<file path="config.mk">
export PLATFORM = asap7
export DESIGN_NAME = lcd_bus_receiver_flat
export DESIGN_NICKNAME = d
export VERILOG_FILES = /design/src/rtl/lcd_bus_receiver_if.sv /design/src/rtl/lcd_bus_receiver.sv /design/src/flat_wrapper.sv
export SDC_FILE = /design/constraint.sdc
export NUM_CORES = 2
export LEC_CHECK = 0
export BUFFER_PORTS_ARGS = -buffer_cell BUFx2_ASAP7_75t_R
export CAP_MARGIN = 30
export CORE_AREA = 2 2 49.4 49.6
export CORNER = WC
export CTS_CLUSTER_DIAMETER = 20
export CTS_CLUSTER_SIZE = 16
export DETAILED_ROUTE_END_ITERATION = 16
export DIE_AREA = 0 0 51.4 51.6
export PLACE_DENSITY_LB_ADDON = 0.2
export SLEW_MARGIN = 20
export SYNTH_ARGS = -nofsm -noshare
export SYNTH_HDL_FRONTEND = slang
export SYNTH_SLANG_ARGS = --single-unit
</file>
<file path="constraint.sdc">
# times in ps, capacitances in fF
create_clock -name clk -period 707 [get_ports clk]
set_clock_uncertainty 15 [all_clocks]
set_input_delay 35.35 -clock clk [delete_from_list [all_inputs] [get_ports clk]]
set_output_delay 35.35 -clock clk [all_outputs]
set_load 2 [all_outputs]
</file>
<file path="src/rtl/lcd_bus_receiver_if.sv">
// lcd_bus_receiver_if: HD44780-style parallel bus between an LCD writer and the receiver.
interface lcd_bus_receiver_if;
  logic       rs;
  logic       rw;
  logic       enable;
  logic [7:0] data_in;
  logic [7:0] data_out;
  logic       busy;
  modport master (output rs, rw, enable, data_in, input data_out, busy);
  modport slave  (input rs, rw, enable, data_in, output data_out, busy);
endinterface

</file>
<file path="src/rtl/lcd_bus_receiver.sv">
// lcd_bus_receiver: HD44780-style bus responder with DDRAM/CGRAM, address counter, busy model and monitor ports.
module lcd_bus_receiver #(
  parameter int BUSY_CYCLES  = 40,
  parameter int CLEAR_CYCLES = 1600,
  parameter int DDRAM_DEPTH  = 128,
  parameter int CGRAM_DEPTH  = 64
) (
  input  logic                 clk,
  input  logic                 reset,
  lcd_bus_receiver_if.slave    bus,
  output logic                 protocol_err,
  output logic                 display_on,
  output logic                 cursor_on,
  output logic                 blink_on,
  output logic                 lines2,
  output logic                 mode8bit,
  output logic                 inc_dec,
  output logic                 shift_en,
  output logic [6:0]           addr_counter,
  output logic                 ac_in_cgram,
  input  logic [6:0]           ddram_rd_addr,
  output logic [7:0]           ddram_rd_data,
  input  logic [5:0]           cgram_rd_addr,
  output logic [7:0]           cgram_rd_data
);
  localparam int CW = $clog2(CLEAR_CYCLES > BUSY_CYCLES ? CLEAR_CYCLES : BUSY_CYCLES);
  typedef enum logic [1:0] {IDLE, EXEC, BUSY} state_t;
  state_t        state_q, state_d;
  logic [CW-1:0] cnt_q, cnt_d;
  logic [2:0]    en_q;
  logic [1:0]    rs_q, rw_q;
  logic [7:0]    dat1_q, dat2_q;
  logic          cmd_rs_q, cmd_rs_d, cmd_rw_q, cmd_rw_d;
  logic [7:0]    cmd_q, cmd_d;
  logic [6:0]    ac_q, ac_d;
  logic          cg_q, cg_d;
  logic          disp_q, disp_d, cur_q, cur_d, blk_q, blk_d;
  logic          l2_q, l2_d, m8_q, m8_d, id_q, id_d, sh_q, sh_d;
  logic [7:0]    dout_q, dout_d;
  logic          perr_q, perr_d;
  logic          clr_q, clr_d;
  logic [7:0]    fill_q, fill_d;
  logic          dd_we, cg_we;
  logic [6:0]    dd_wa;
  logic [7:0]    dd_wd;
  logic [7:0]    rd_ram;
  logic          fall;
  logic [7:0]    ddram [DDRAM_DEPTH];
  logic [4:0]    cgram [CGRAM_DEPTH];

  // Address counter step; DDRAM wraps follow the visible line layout.
  function automatic logic [6:0] step(input logic [6:0] a, input logic up, input logic cg, input logic two);
    if (cg)
      return {1'b0, up ? a[5:0] + 6'd1 : a[5:0] - 6'd1};
    if (two)
      return up ? (a == 7'h27 ? 7'h40 : a == 7'h67 ? 7'h00 : a + 7'd1)
                : (a == 7'h40 ? 7'h27 : a == 7'h00 ? 7'h67 : a - 7'd1);
    return up ? (a == 7'h4F ? 7'h00 : a + 7'd1) : (a == 7'h00 ? 7'h4F : a - 7'd1);
  endfunction

  assign fall   = !en_q[1] && en_q[2];
  assign rd_ram = cg_q ? {3'b000, cgram[ac_q[5:0]]} : ddram[ac_q];

  always_ff @(posedge clk or posedge reset)
    if (reset) begin
      en_q   <= '0;
      rs_q   <= '0;
      rw_q   <= '0;
      dat1_q <= '0;
      dat2_q <= '0;
    end else begin
      en_q   <= {en_q[1:0], bus.enable};
      rs_q   <= {rs_q[0], bus.rs};
      rw_q   <= {rw_q[0], bus.rw};
      dat1_q <= bus.data_in;
      dat2_q <= dat1_q;
    end

  always_comb begin
    state_d  = state_q;
    cnt_d    = cnt_q;
    cmd_rs_d = cmd_rs_q;
    cmd_rw_d = cmd_rw_q;
    cmd_d    = cmd_q;
    ac_d     = ac_q;
    cg_d     = cg_q;
    disp_d   = disp_q;
    cur_d    = cur_q;
    blk_d    = blk_q;
    l2_d     = l2_q;
    m8_d     = m8_q;
    id_d     = id_q;
    sh_d     = sh_q;
    dout_d   = dout_q;
    perr_d   = perr_q;
    clr_d    = clr_q;
    fill_d   = fill_q;
    dd_we    = 1'b0;
    cg_we    = 1'b0;
    dd_wa    = ac_q;
    dd_wd    = cmd_q;
    case (state_q)
      IDLE: if (fall) begin
        state_d  = EXEC;
        cmd_rs_d = rs_q[1];
        cmd_rw_d = rw_q[1];
        cmd_d    = dat2_q;
      end
      EXEC: begin
        state_d = cmd_rw_q ? IDLE : BUSY;
        cnt_d   = CW'(BUSY_CYCLES - 1);
        if (cmd_rw_q) begin
          dout_d = cmd_rs_q ? rd_ram : {1'b0, ac_q};
          ac_d   = cmd_rs_q ? step(ac_q, id_q, cg_q, l2_q) : ac_q;
        end else if (cmd_rs_q) begin
          dd_we = !cg_q;
          cg_we = cg_q;
          ac_d  = step(ac_q, id_q, cg_q, l2_q);
        end else if (cmd_q[7]) begin
          ac_d = cmd_q[6:0];
          cg_d = 1'b0;
        end else if (cmd_q[6]) begin
          ac_d = {1'b0, cmd_q[5:0]};
          cg_d = 1'b1;
        end else if (cmd_q[5]) begin
          m8_d = cmd_q[4];
          l2_d = cmd_q[3];
        end else if (cmd_q[4]) begin
          ac_d = cmd_q[3] ? ac_q : step(ac_q, cmd_q[2], cg_q, l2_q);
        end else if (cmd_q[3]) begin
          disp_d = cmd_q[2];
          cur_d  = cmd_q[1];
          blk_d  = cmd_q[0];
        end else if (cmd_q[2]) begin
          id_d = cmd_q[1];
          sh_d = cmd_q[0];
        end else if (cmd_q[1]) begin
          ac_d  = '0;
          cg_d  = 1'b0;
          cnt_d = CW'(CLEAR_CYCLES - 1);
        end else if (cmd_q[0]) begin
          ac_d   = '0;
          cg_d   = 1'b0;
          id_d   = 1'b1;
          cnt_d  = CW'(CLEAR_CYCLES - 1);
          clr_d  = 1'b1;
          fill_d = '0;
        end
      end
      BUSY: begin
        // Clear fills one DDRAM location per busy cycle; CLEAR_CYCLES covers the whole array.
        if (clr_q && fill_q < 8'(DDRAM_DEPTH)) begin
          dd_we  = 1'b1;
          dd_wa  = fill_q[6:0];
          dd_wd  = 8'h20;
          fill_d = fill_q + 8'd1;
        end
        if (fall && !rs_q[1] && rw_q[1])
          dout_d = {1'b1, ac_q};
        else if (fall)
          perr_d = 1'b1;
        state_d = cnt_q == '0 ? IDLE : BUSY;
        clr_d   = cnt_q == '0 ? 1'b0 : clr_q;
        cnt_d   = cnt_q == '0 ? cnt_q : cnt_q - CW'(1);
      end
      default: state_d = IDLE;
    endcase
  end

  always_ff @(posedge clk or posedge reset)
    if (reset) begin
      state_q  <= IDLE;
      cnt_q    <= '0;
      cmd_rs_q <= 1'b0;
      cmd_rw_q <= 1'b0;
      cmd_q    <= '0;
      ac_q     <= '0;
      cg_q     <= 1'b0;
      disp_q   <= 1'b0;
      cur_q    <= 1'b0;
      blk_q    <= 1'b0;
      l2_q     <= 1'b0;
      m8_q     <= 1'b1;
      id_q     <= 1'b1;
      sh_q     <= 1'b0;
      dout_q   <= '0;
      perr_q   <= 1'b0;
      clr_q    <= 1'b0;
      fill_q   <= '0;
    end else begin
      state_q  <= state_d;
      cnt_q    <= cnt_d;
      cmd_rs_q <= cmd_rs_d;
      cmd_rw_q <= cmd_rw_d;
      cmd_q    <= cmd_d;
      ac_q     <= ac_d;
      cg_q     <= cg_d;
      disp_q   <= disp_d;
      cur_q    <= cur_d;
      blk_q    <= blk_d;
      l2_q     <= l2_d;
      m8_q     <= m8_d;
      id_q     <= id_d;
      sh_q     <= sh_d;
      dout_q   <= dout_d;
      perr_q   <= perr_d;
      clr_q    <= clr_d;
      fill_q   <= fill_d;
    end

  // Monitor reads sample before the same-edge write, so a collision returns old data.
  always_ff @(posedge clk) begin
    if (dd_we) ddram[dd_wa] <= dd_wd;
    if (cg_we) cgram[ac_q[5:0]] <= cmd_q[4:0];
    ddram_rd_data <= ddram[ddram_rd_addr];
    cgram_rd_data <= {3'b000, cgram[cgram_rd_addr]};
  end

  assign bus.busy     = state_q == BUSY;
  assign bus.data_out = dout_q;
  assign protocol_err = perr_q;
  assign display_on   = disp_q;
  assign cursor_on    = cur_q;
  assign blink_on     = blk_q;
  assign lines2       = l2_q;
  assign mode8bit     = m8_q;
  assign inc_dec      = id_q;
  assign shift_en     = sh_q;
  assign addr_counter = ac_q;
  assign ac_in_cgram  = cg_q;
endmodule

</file>
<file path="src/flat_wrapper.sv">
// flat-port wrapper written by rule: the top's interface ports become plain ports
module lcd_bus_receiver_flat 
#(
  parameter int BUSY_CYCLES  = 40,
  parameter int CLEAR_CYCLES = 1600,
  parameter int DDRAM_DEPTH  = 128,
  parameter int CGRAM_DEPTH  = 64
)
  (clk, reset, protocol_err, display_on, cursor_on, blink_on, lines2, mode8bit, inc_dec, shift_en, addr_counter, ac_in_cgram, ddram_rd_addr, ddram_rd_data, cgram_rd_addr, cgram_rd_data, bus_rs, bus_rw, bus_enable, bus_data_in, bus_data_out, bus_busy);
  lcd_bus_receiver_if bus_i ();
  input  logic clk;
  input  logic reset;
  output logic protocol_err;
  output logic display_on;
  output logic cursor_on;
  output logic blink_on;
  output logic lines2;
  output logic mode8bit;
  output logic inc_dec;
  output logic shift_en;
  output logic [6:0] addr_counter;
  output logic ac_in_cgram;
  input  logic [6:0] ddram_rd_addr;
  output logic [7:0] ddram_rd_data;
  input  logic [5:0] cgram_rd_addr;
  output logic [7:0] cgram_rd_data;
  input wire logic [$bits(bus_i.rs)-1:0] bus_rs;
  input wire logic [$bits(bus_i.rw)-1:0] bus_rw;
  input wire logic [$bits(bus_i.enable)-1:0] bus_enable;
  input wire logic [$bits(bus_i.data_in)-1:0] bus_data_in;
  output wire logic [$bits(bus_i.data_out)-1:0] bus_data_out;
  output wire logic [$bits(bus_i.busy)-1:0] bus_busy;
  assign bus_i.rs = bus_rs;
  assign bus_i.rw = bus_rw;
  assign bus_i.enable = bus_enable;
  assign bus_i.data_in = bus_data_in;
  assign bus_data_out = bus_i.data_out;
  assign bus_busy = bus_i.busy;
  lcd_bus_receiver #(.BUSY_CYCLES(BUSY_CYCLES), .CLEAR_CYCLES(CLEAR_CYCLES), .DDRAM_DEPTH(DDRAM_DEPTH), .CGRAM_DEPTH(CGRAM_DEPTH)) u_core (.clk(clk), .reset(reset), .bus(bus_i), .protocol_err(protocol_err), .display_on(display_on), .cursor_on(cursor_on), .blink_on(blink_on), .lines2(lines2), .mode8bit(mode8bit), .inc_dec(inc_dec), .shift_en(shift_en), .addr_counter(addr_counter), .ac_in_cgram(ac_in_cgram), .ddram_rd_addr(ddram_rd_addr), .ddram_rd_data(ddram_rd_data), .cgram_rd_addr(cgram_rd_addr), .cgram_rd_data(cgram_rd_data));
endmodule
</file>
<file path="asap7_excerpts/config.mk">
# From asap7/config.mk (excerpt)
# The design's config.mk overrides what is set with ?=.
export DONT_USE_CELLS          = *x1p*_ASAP7* *xp*_ASAP7*
export DONT_USE_CELLS          += SDF* ICG*
export IO_PLACER_H             ?= M4
export IO_PLACER_V             ?= M5
export PLACE_DENSITY ?= 0.60
export MIN_ROUTING_LAYER       ?= M2
export MIN_CLK_ROUTING_LAYER   ?= M4
export MAX_ROUTING_LAYER       ?= M7
</file>
<file path="asap7_excerpts/tech.lef">
# From asap7/lef/asap7_tech_1x_201209.lef (excerpt)
LAYER M2
  TYPE ROUTING ;
  DIRECTION HORIZONTAL ;
  WIDTH 0.018 ;
  PITCH 0.045 0.036 ;
END M2
LAYER M3
  TYPE ROUTING ;
  DIRECTION VERTICAL ;
  PITCH 0.036 ;
  WIDTH 0.018 ;
END M3
LAYER M4
  TYPE ROUTING ;
  DIRECTION HORIZONTAL ;
  PITCH 0.048 ;
  WIDTH 0.024 ;
END M4
LAYER M5
  TYPE ROUTING ;
  DIRECTION VERTICAL ;
  PITCH 0.048 ;
  WIDTH 0.024 ;
END M5
LAYER M6
  TYPE ROUTING ;
  DIRECTION HORIZONTAL ;
  PITCH 0.064 ;
  WIDTH 0.032 ;
END M6
LAYER M7
  TYPE ROUTING ;
  DIRECTION VERTICAL ;
  PITCH 0.064 ;
  WIDTH 0.032 ;
  TYPE ROUTING ;
  DIRECTION VERTICAL ;
END M7
# From asap7/lef/asap7sc7p5t_28_R_1x_220121a.lef (excerpt)
SITE asap7sc7p5t
  CLASS CORE ;
  SIZE 0.054 BY 0.270 ;
END asap7sc7p5t
</file>
<file path="asap7_excerpts/setRC.tcl">
# From asap7/setRC.tcl (excerpt)
# kohm/um and fF/um, for estimates until the routed wires are extracted.
set_layer_rc -layer M2 -resistance 4.62311E-02 -capacitance 1.84542E-01
set_layer_rc -layer M3 -resistance 3.63251E-02 -capacitance 1.53955E-01
set_layer_rc -layer M4 -resistance 2.03083E-02 -capacitance 1.89434E-01
set_layer_rc -layer M5 -resistance 1.93005E-02 -capacitance 1.71593E-01
set_layer_rc -layer M6 -resistance 1.18619E-02 -capacitance 1.76146E-01
set_layer_rc -layer M7 -resistance 1.25311E-02 -capacitance 1.47030E-01
set_wire_rc -signal -resistance 3.23151E-02 -capacitance 1.73323E-01
set_wire_rc -clock -resistance 5.13971E-02 -capacitance 1.44549E-01
</file>
<file path="asap7_excerpts/cells.lib">
/* An excerpt, not the whole library; the values are those that the flow read. Cells: for some kinds
   of gate, the type with the most instances after synthesis. It also covers part of the worst setup
   path after synthesis. Some of that path's arcs have their delay table, with only the index points
   near the path's slews and loads. Of an arc's conditions, only those that set its delay on the
   path are kept. All files have the units and conditions of the first. Everything else is left out.
   */
/* asap7/lib/NLDM/asap7sc7p5t_AO_RVT_SS_nldm_211120.lib.gz */
library (asap7sc7p5t_AO_RVT_SS_nldm_211120) {
  delay_model : table_lookup;
  capacitive_load_unit (1,ff);
  leakage_power_unit : "1pW";
  time_unit : "1ps";
  voltage_unit : "1V";
  input_threshold_pct_fall : 50;
  input_threshold_pct_rise : 50;
  nom_temperature : 100;
  nom_voltage : 0.63;
  output_threshold_pct_fall : 50;
  output_threshold_pct_rise : 50;
  slew_lower_threshold_pct_fall : 10;
  slew_lower_threshold_pct_rise : 10;
  slew_upper_threshold_pct_fall : 90;
  slew_upper_threshold_pct_rise : 90;
  operating_conditions (PVT_0P63V_100C) {
    process : 1;
    temperature : 100;
    voltage : 0.63;
  }
  cell (AO21x1_ASAP7_75t_R) {
    area : 0.08748;
    leakage_power () {
      value : 1595.57;
    }
    pin (Y) {
      direction : output;
      function : "(A1 * A2) + (B)";
      max_capacitance : 46.08;
    }
    pin (A1) {
      direction : input;
      capacitance : 0.514506;
    }
    pin (A2) {
      direction : input;
      capacitance : 0.528252;
    }
    pin (B) {
      direction : input;
      capacitance : 0.529141;
    }
  }
}
/* asap7/lib/NLDM/asap7sc7p5t_INVBUF_RVT_SS_nldm_220122.lib.gz */
library (asap7sc7p5t_INVBUF_RVT_SS_nldm_211120) {
  lu_table_template (delay_template_7x7_x1) {
    variable_1 : input_net_transition;
    variable_2 : total_output_net_capacitance;
  }
  cell (BUFx3_ASAP7_75t_R) {
    area : 0.08748;
    pin (Y) {
      direction : output;
      function : "A";
      max_capacitance : 92.16;
      timing () {
        related_pin : "A";
        timing_sense : positive_unate;
        timing_type : combinational;
        cell_fall (delay_template_7x7_x1) {
          index_1 ("20, 40, 80, 160");
          index_2 ("5.76, 11.52");
          values ( \
            "39.1304, 49.1311", \
            "46.0787, 56.0753", \
            "57.2445, 67.4644", \
            "72.0153, 82.5057" \
          );
        }
      }
    }
    pin (A) {
      direction : input;
      capacitance : 0.587707;
    }
  }
  cell (INVx2_ASAP7_75t_R) {
    area : 0.05832;
    pin (Y) {
      direction : output;
      function : "!A";
      max_capacitance : 92.16;
      timing () {
        related_pin : "A";
        timing_sense : negative_unate;
        timing_type : combinational;
        cell_rise (delay_template_7x7_x1) {
          index_1 ("40, 80");
          index_2 ("2.88, 5.76");
          values ( \
            "26.0429, 36.1645", \
            "34.8508, 49.1032" \
          );
        }
      }
    }
    pin (A) {
      direction : input;
      capacitance : 1.10936;
    }
  }
}
/* asap7/lib/NLDM/asap7sc7p5t_OA_RVT_SS_nldm_211120.lib.gz */
library (asap7sc7p5t_OA_RVT_SS_nldm_211120) {
  lu_table_template (delay_template_7x7_x1) {
    variable_1 : input_net_transition;
    variable_2 : total_output_net_capacitance;
  }
  cell (OA211x2_ASAP7_75t_R) {
    area : 0.11664;
    leakage_power () {
      value : 2244.72;
    }
    pin (Y) {
      direction : output;
      function : "(A1 * B * C) + (A2 * B * C)";
      max_capacitance : 92.16;
    }
    pin (A1) {
      direction : input;
      capacitance : 0.452518;
    }
    pin (A2) {
      direction : input;
      capacitance : 0.481403;
    }
    pin (B) {
      direction : input;
      capacitance : 0.364942;
    }
    pin (C) {
      direction : input;
      capacitance : 0.375156;
    }
  }
  cell (OA21x2_ASAP7_75t_R) {
    area : 0.10206;
    pin (Y) {
      direction : output;
      function : "(A1 * B) + (A2 * B)";
      max_capacitance : 92.16;
      timing () {
        related_pin : "B";
        timing_sense : positive_unate;
        timing_type : combinational;
        when : "(A1 * !A2)";
        cell_rise (delay_template_7x7_x1) {
          index_1 ("10, 20, 40");
          index_2 ("1.44, 2.88");
          values ( \
            "32.7354, 38.5181", \
            "35.238, 41.0318", \
            "40.1875, 45.9779" \
          );
        }
      }
    }
    pin (A1) {
      direction : input;
      capacitance : 0.513005;
    }
    pin (A2) {
      direction : input;
      capacitance : 0.542924;
    }
    pin (B) {
      direction : input;
      capacitance : 0.531608;
    }
  }
}
/* asap7/lib/NLDM/asap7sc7p5t_SEQ_RVT_SS_nldm_220123.lib */
library (asap7sc7p5t_SEQ_RVT_SS_nldm_220123) {
  lu_table_template (delay_template_7x7) {
    variable_1 : input_net_transition;
    variable_2 : total_output_net_capacitance;
  }
  cell (DFFASRHQNx1_ASAP7_75t_R) {
    area : 0.37908;
    pin (QN) {
      direction : output;
      function : "IQN";
      max_capacitance : 46.08;
      timing () {
        related_pin : "CLK";
        timing_sense : non_unate;
        timing_type : rising_edge;
        cell_fall (delay_template_7x7) {
          index_1 ("5, 10");
          index_2 ("2.88, 5.76");
          values ( \
            "103.894, 124.444", \
            "105.75, 126.286" \
          );
        }
      }
    }
    pin (CLK) {
      direction : input;
      capacitance : 0.433982;
    }
    pin (D) {
      direction : input;
      capacitance : 0.527811;
    }
    pin (RESETN) {
      direction : input;
      capacitance : 0.704025;
    }
    pin (SETN) {
      direction : input;
      capacitance : 1.02641;
    }
    ff (IQN,IQNN) {
      clear : "!SETN";
      clocked_on : "CLK";
      next_state : "!D";
      preset : "!RESETN";
    }
  }
  cell (DFFHQNx1_ASAP7_75t_R) {
    area : 0.2916;
    leakage_power () {
      value : 3148.24;
    }
    pin (QN) {
      direction : output;
      function : "IQN";
      max_capacitance : 46.08;
    }
    pin (CLK) {
      direction : input;
      capacitance : 0.446638;
    }
    pin (D) {
      direction : input;
      capacitance : 0.524726;
    }
    ff (IQN,IQNN) {
      clocked_on : "CLK";
      next_state : "!D";
    }
  }
}
/* asap7/lib/NLDM/asap7sc7p5t_SIMPLE_RVT_SS_nldm_211120.lib.gz */
library (asap7sc7p5t_SIMPLE_RVT_SS_nldm_211120) {
  lu_table_template (delay_template_7x7_x1) {
    variable_1 : input_net_transition;
    variable_2 : total_output_net_capacitance;
  }
  cell (AND4x2_ASAP7_75t_R) {
    area : 0.11664;
    pin (Y) {
      direction : output;
      function : "(A * B * C * D)";
      max_capacitance : 92.16;
      timing () {
        related_pin : "C";
        timing_sense : positive_unate;
        timing_type : combinational;
        cell_rise (delay_template_7x7_x1) {
          index_1 ("40, 80, 160");
          index_2 ("2.88, 5.76");
          values ( \
            "66.2032, 78.2131", \
            "73.651, 85.6577", \
            "85.9686, 98.3926" \
          );
        }
      }
    }
    pin (A) {
      direction : input;
      capacitance : 0.551918;
    }
    pin (B) {
      direction : input;
      capacitance : 0.510145;
    }
    pin (C) {
      direction : input;
      capacitance : 0.506516;
    }
    pin (D) {
      direction : input;
      capacitance : 0.524189;
    }
  }
  cell (NAND2x1_ASAP7_75t_R) {
    area : 0.08748;
    leakage_power () {
      value : 1019.9;
    }
    pin (Y) {
      direction : output;
      function : "(!A) + (!B)";
      max_capacitance : 46.08;
    }
    pin (A) {
      direction : input;
      capacitance : 0.924899;
    }
    pin (B) {
      direction : input;
      capacitance : 0.924444;
    }
  }
}
</file>
; ---- Use of the excerpt's cells after synthesis
[synth_cells_by_type]
columns = cell_type, n, total_area_um2
row1 = AO21x1, 1570, 137.344
row2 = DFFHQNx1, 1357, 395.701
row3 = NAND2x1, 1262, 110.400
row4 = OA211x2, 1052, 122.705
row5 = OA21x2, 1039, 106.040
row6 = BUFx3, 130, 11.372
row7 = DFFASRHQNx1, 79, 29.947
row8 = INVx2, 5, 0.292
row9 = AND4x2, 1, 0.117
row10 = types not in the excerpt (41), 3880, 314.695
row11 = total, 10375, 1228.613

; ---- Slew, load and delay along the worst setup path after synthesis
; Ideal clock, no wire load.
[synth_launch]
kind = register to register
launch_clk_at_ps = 0.0
[synth_path_arcs]
columns = cell_type, arc, edge_in_out, in_slew_ps, load_cap_fF, cell_delay_ps, out_arrival_ps
row1 = DFFASRHQNx1, CLK->QN, rise->fall, 0.0, 3.93, 109.5, 109.5
row2 = INVx2, A->Y, fall->rise, 69.9, 3.36, 34.8, 144.3
row3 = AND4x2, C->Y, rise->rise, 42.0, 4.16, 71.9, 216.2
row4 = BUFx6f, A->Y, rise->rise, 46.2, 5.79, 37.9, 254.1
row5 = AO32x1, B1->Y, rise->rise, 20.9, 0.59, 36.9, 291.0
row6 = BUFx5, A->Y, rise->rise, 20.7, 9.12, 43.8, 334.9
row7 = AND2x2, B->Y, rise->rise, 34.9, 1.04, 35.9, 370.8
row8 = BUFx3, A->Y, rise->rise, 16.2, 11.66, 49.1, 419.9
row9 = NAND2x1, A->Y, rise->fall, 60.8, 5.21, 45.1, 465.1
row10 = BUFx3, A->Y, fall->fall, 57.2, 6.19, 51.6, 516.7
row11 = NAND2x1, B->Y, fall->rise, 28.9, 0.53, 18.6, 535.3
row12 = OA21x2, B->Y, rise->rise, 28.7, 0.52, 33.7, 569.0
[synth_path_end]
arrival_time_ps = 569.0
required_ps = 663.7
slack_ps = 94.7

==> results.cfg <==
[status]
status = finished, final reports clean

[cells_and_area]
final_area_um2 = 1268
final_cells = 10590
area_delta_synth_final_pct = 3.186
n_antenna_cell = 0
fillers = 11560
final_layout_size_suffix_gt1_frac = 0.3227
nets = 10160
post-route-util = 0.5672

[synth]
synth_warnings = 1
netlist_top_cells_area = DFFHQNx1 32%, AO21x1 11%, OA211x2 10%
synth_ff_type = DFFHQNx1
async_flop_share = 0.05501
synth.most_common_cell = AO21x1
ys_seq_elements = 1436
syn-cell-area_um2 = 1229
yosys.area.top_type_share = 0.3221
synthDistinctLibCells = 50
syn_inst = 10380
ys_seq_area_frac = 0.3464
avgSynthCellArea_um2 = 0.1184
synth_commonest_cells = 1570 x AO21x1, 1357 x DFFHQNx1, 1262 x NAND2x1
synth.largest_area_cell = DFFHQNx1

[clock_network]
insertion_delay_ps = 148
cts_root_buffer = BUFx16f
cts_buffers = 99
clock_sinks = 1436
cts_tree = done
clk_pin_slew_worst_paths_ps = 19
cts_buffer_depth = 3
h-tree-depth = 3

[floorplan]
fp.dieH_um = 51.60
die-area_um2 = 2652
io_pins = 67
rows = 175
initial_core_util = 0.5497
die_x_um = 51.40
core-area_um2 = 2235

[timing]
final-setup-viol-count = 0
fin_crit_ps = 705.5
final.period_utilization = 0.9978
finalSetupTns_ps = 0
finalMaxSlewViolations = 0
max_slew_margin = 0.2193
worst_pin_slew_ps = 249.8
timing.fmax_mhz = 1418
hold_viol_final = 0
rsz0062_at_grt = true
setup_ws_ps = 1.540

[power_and_ir_drop]
cellLeakagePower_nw = 15830
irDropWorstVdd_uv = 4436
power_density_nw_per_um2 = 7316

[worst_setup_path]
worst-setup-path-type = flop to flop
path_buf_inv = 3
start_kind = flop
end_kind = flop
slowest_delay_ps = 99
crit_path_top_delay_cell = DFFASRHQNx1
cp.required_ps = 828
cp_cell_sequence = BUFx6f > INVx6 > BUFx6f > OA211x2 > OR3x1 > OA211x2 > OA21x2 > OR4x1 > AO221x1 > AO31x2
cp.arrival_ps = 827
worstPathMaxFanout = 41
critical-path-top-delay-family = compound AO/OA/AOI/OAI gates

[placement]
dp_cells = 10390
place_ws_ps = 0.4134
postPlaceCellArea_um2 = 1215
gp_congestion = 0.6125
hpwl_mm = 23.36
port_buffers = 63

[flow_run]
drv_cap = 0

[drt]
num_vias = 97320
routed_wl_mm = 35.67
drc = 0
vias_per_cell = 9.192
wl_m4_mm = 5.205
m3_length_mm = 17.61
wl_per_cell_um = 3.369
antenna_left = 0
wl_m2_mm = 11.69
drtPass1Iterations = 5
drt_iter0_markers = 2756

[grt]
grt_pass1_wl_mm = 50.65
grt_max_degree = 81
first_global_vias = 82430
overflow = 0
track_usage = 0.1529

[worst_hold_path]
hold_class = input port to flop
-- cell type report --
| type | count | area (um2) | area share |
|---|---|---|---|
| multi-input cells | 7050 | 688.7 | 0.5432 |
| flip-flops and latches | 1436 | 425.6 | 0.3357 |
| repair buffers | 539 | 49.95 | 0.03940 |
| clock buffers | 113 | 44.73 | 0.03528 |
| inverters | 926 | 41.13 | 0.03244 |
| well taps | 438 | 12.77 | 0.01007 |
| tie cells | 82 | 3.587 | 0.002829 |
| clock inverters | 4 | 1.268 | 0.001001 |
-- per-layer routing --
layer  share of wire  up-vias  global-route usage
M4              0.15      764             0.04494
M3              0.49     8306              0.3223
M1                 -    34830                   -
M5             0.031       26             0.03137
M2              0.33    53390              0.3424
M6           0.00062        6                   0
M7           0.00064        -           0.0007269
-- report_power, final --
| group | internal, mW | total [mW] | leakage [nW] | switching (mW) |
|---|---|---|---|---|
| clock | 1.13 | 1.83 | 1020 | 0.695 |
| sequential | 2.70 | 3.07 | 4320 | 0.365 |
| combinational | 1.98 | 4.38 | 10500 | 2.38 |
-- placed cells by master, fill, tap and decap left out, types with 8 or more instances in the layout --
cell type    count
XNOR2x2          9
BUFx3           61
OA222x2         41
OR4x1           34
NAND2x2         32
OR3x1          468
AND3x1          88
BUFx2          336
BUFx6f          96
BUFx5           49
AO21x1        1570
AOI21x1         10
AND4x1          19
AND2x4           8
OA211x2       1052
TIEHIx1         79
AO221x1         39
DFFASRHQNx1     79
AND2x2         254
AO32x1          22
BUFx16f          9
DFFHQNx1      1357
OA21x2        1039
INVx1          907
INVx3            9
AO22x1          10
AOI211x1        15
BUFx24          94
NOR2x1         796
AO33x2           8
OAI21x1         24
AOI221x1        18
OR2x2           63
NAND2x1       1262
OAI22x1         56
OA22x2          18
NOR2x2          49
-- what timing repair did --
item,CTS,global route
hold endpoints to repair,74,0
setup endpoints to repair,1,8
setup buffers,0,1
hold buffers,80,0
pin swaps,0,2
-- cell families (layout without fill, tap and decap cells) --
kind of cell | count (synthesis) | after routing | synth area share
AOI/OAI and AO/OA | 3951 | 3951 | 0.3337
xor gates and xnor gates | 12 | 12 | 0.001566
buffers and inverters | 1887 | 1582 | 0.09295
DFF | 1436 | 1436 | 0.3464
other | 2 | 82 | 0.00007120
and+or+nand+nor | 3087 | 3087 | 0.2252
-- stage by stage --
step	power (mW)	hold slack [ps]
floorplan	6.653	1.493
global placement	7.377	27.27
detailed placement	7.408	27.33
CTS	9.196	0.4454
global route	9.479	12.17
finish	9.275	15.35
-- registers in the layout, indices dropped and copies added (netlist names), 2 cells and up --
register	cells
u_core.cnt_q	11
u_core.ddram	1024
u_core.addr_counter	7
u_core.ddram_rd_data	8
u_core.bus.data_out	8
u_core.en_q	3
u_core.cgram	320
u_core.dat2_q	8
u_core.dat1_q	8
u_core.fill_q	8
u_core.state_q	2
u_core.cmd_q	8
u_core.rw_q	2
u_core.cgram_rd_data	5
u_core.rs_q	2
-- worst paths after layout --
check | to | slack, ps | cells after the start | startpoint
min in group asynchronous | u_core.dat1_q[2] | 27 | 7 | reset
setup reg to reg | u_core.bus.data_out[0] | 2 | 10 | u_core.addr_counter[0]
setup / recovery | u_core.bus.data_out[0] | 2 | 10 | u_core.addr_counter[0]
hold / removal | u_core.cgram_rd_data[3] | 15 | 4 | cgram_rd_addr[4]
hold reg to reg | u_core.dat2_q[1] | 42 | 1 | u_core.dat1_q[1]
max in group asynchronous | u_core.inc_dec | 556 | 7 | reset
-- worst min-delay path, delay by kind of cell --
| kind | cells | cell delay [ps] |
|---|---|---|
| AO/OA/AOI/OAI | 2 | 56 |
| buffers and inverters | 1 | 44 |
| AND/OR/NAND/NOR | 1 | 56 |
Note: power is estimated with default switching activity, not from simulation.
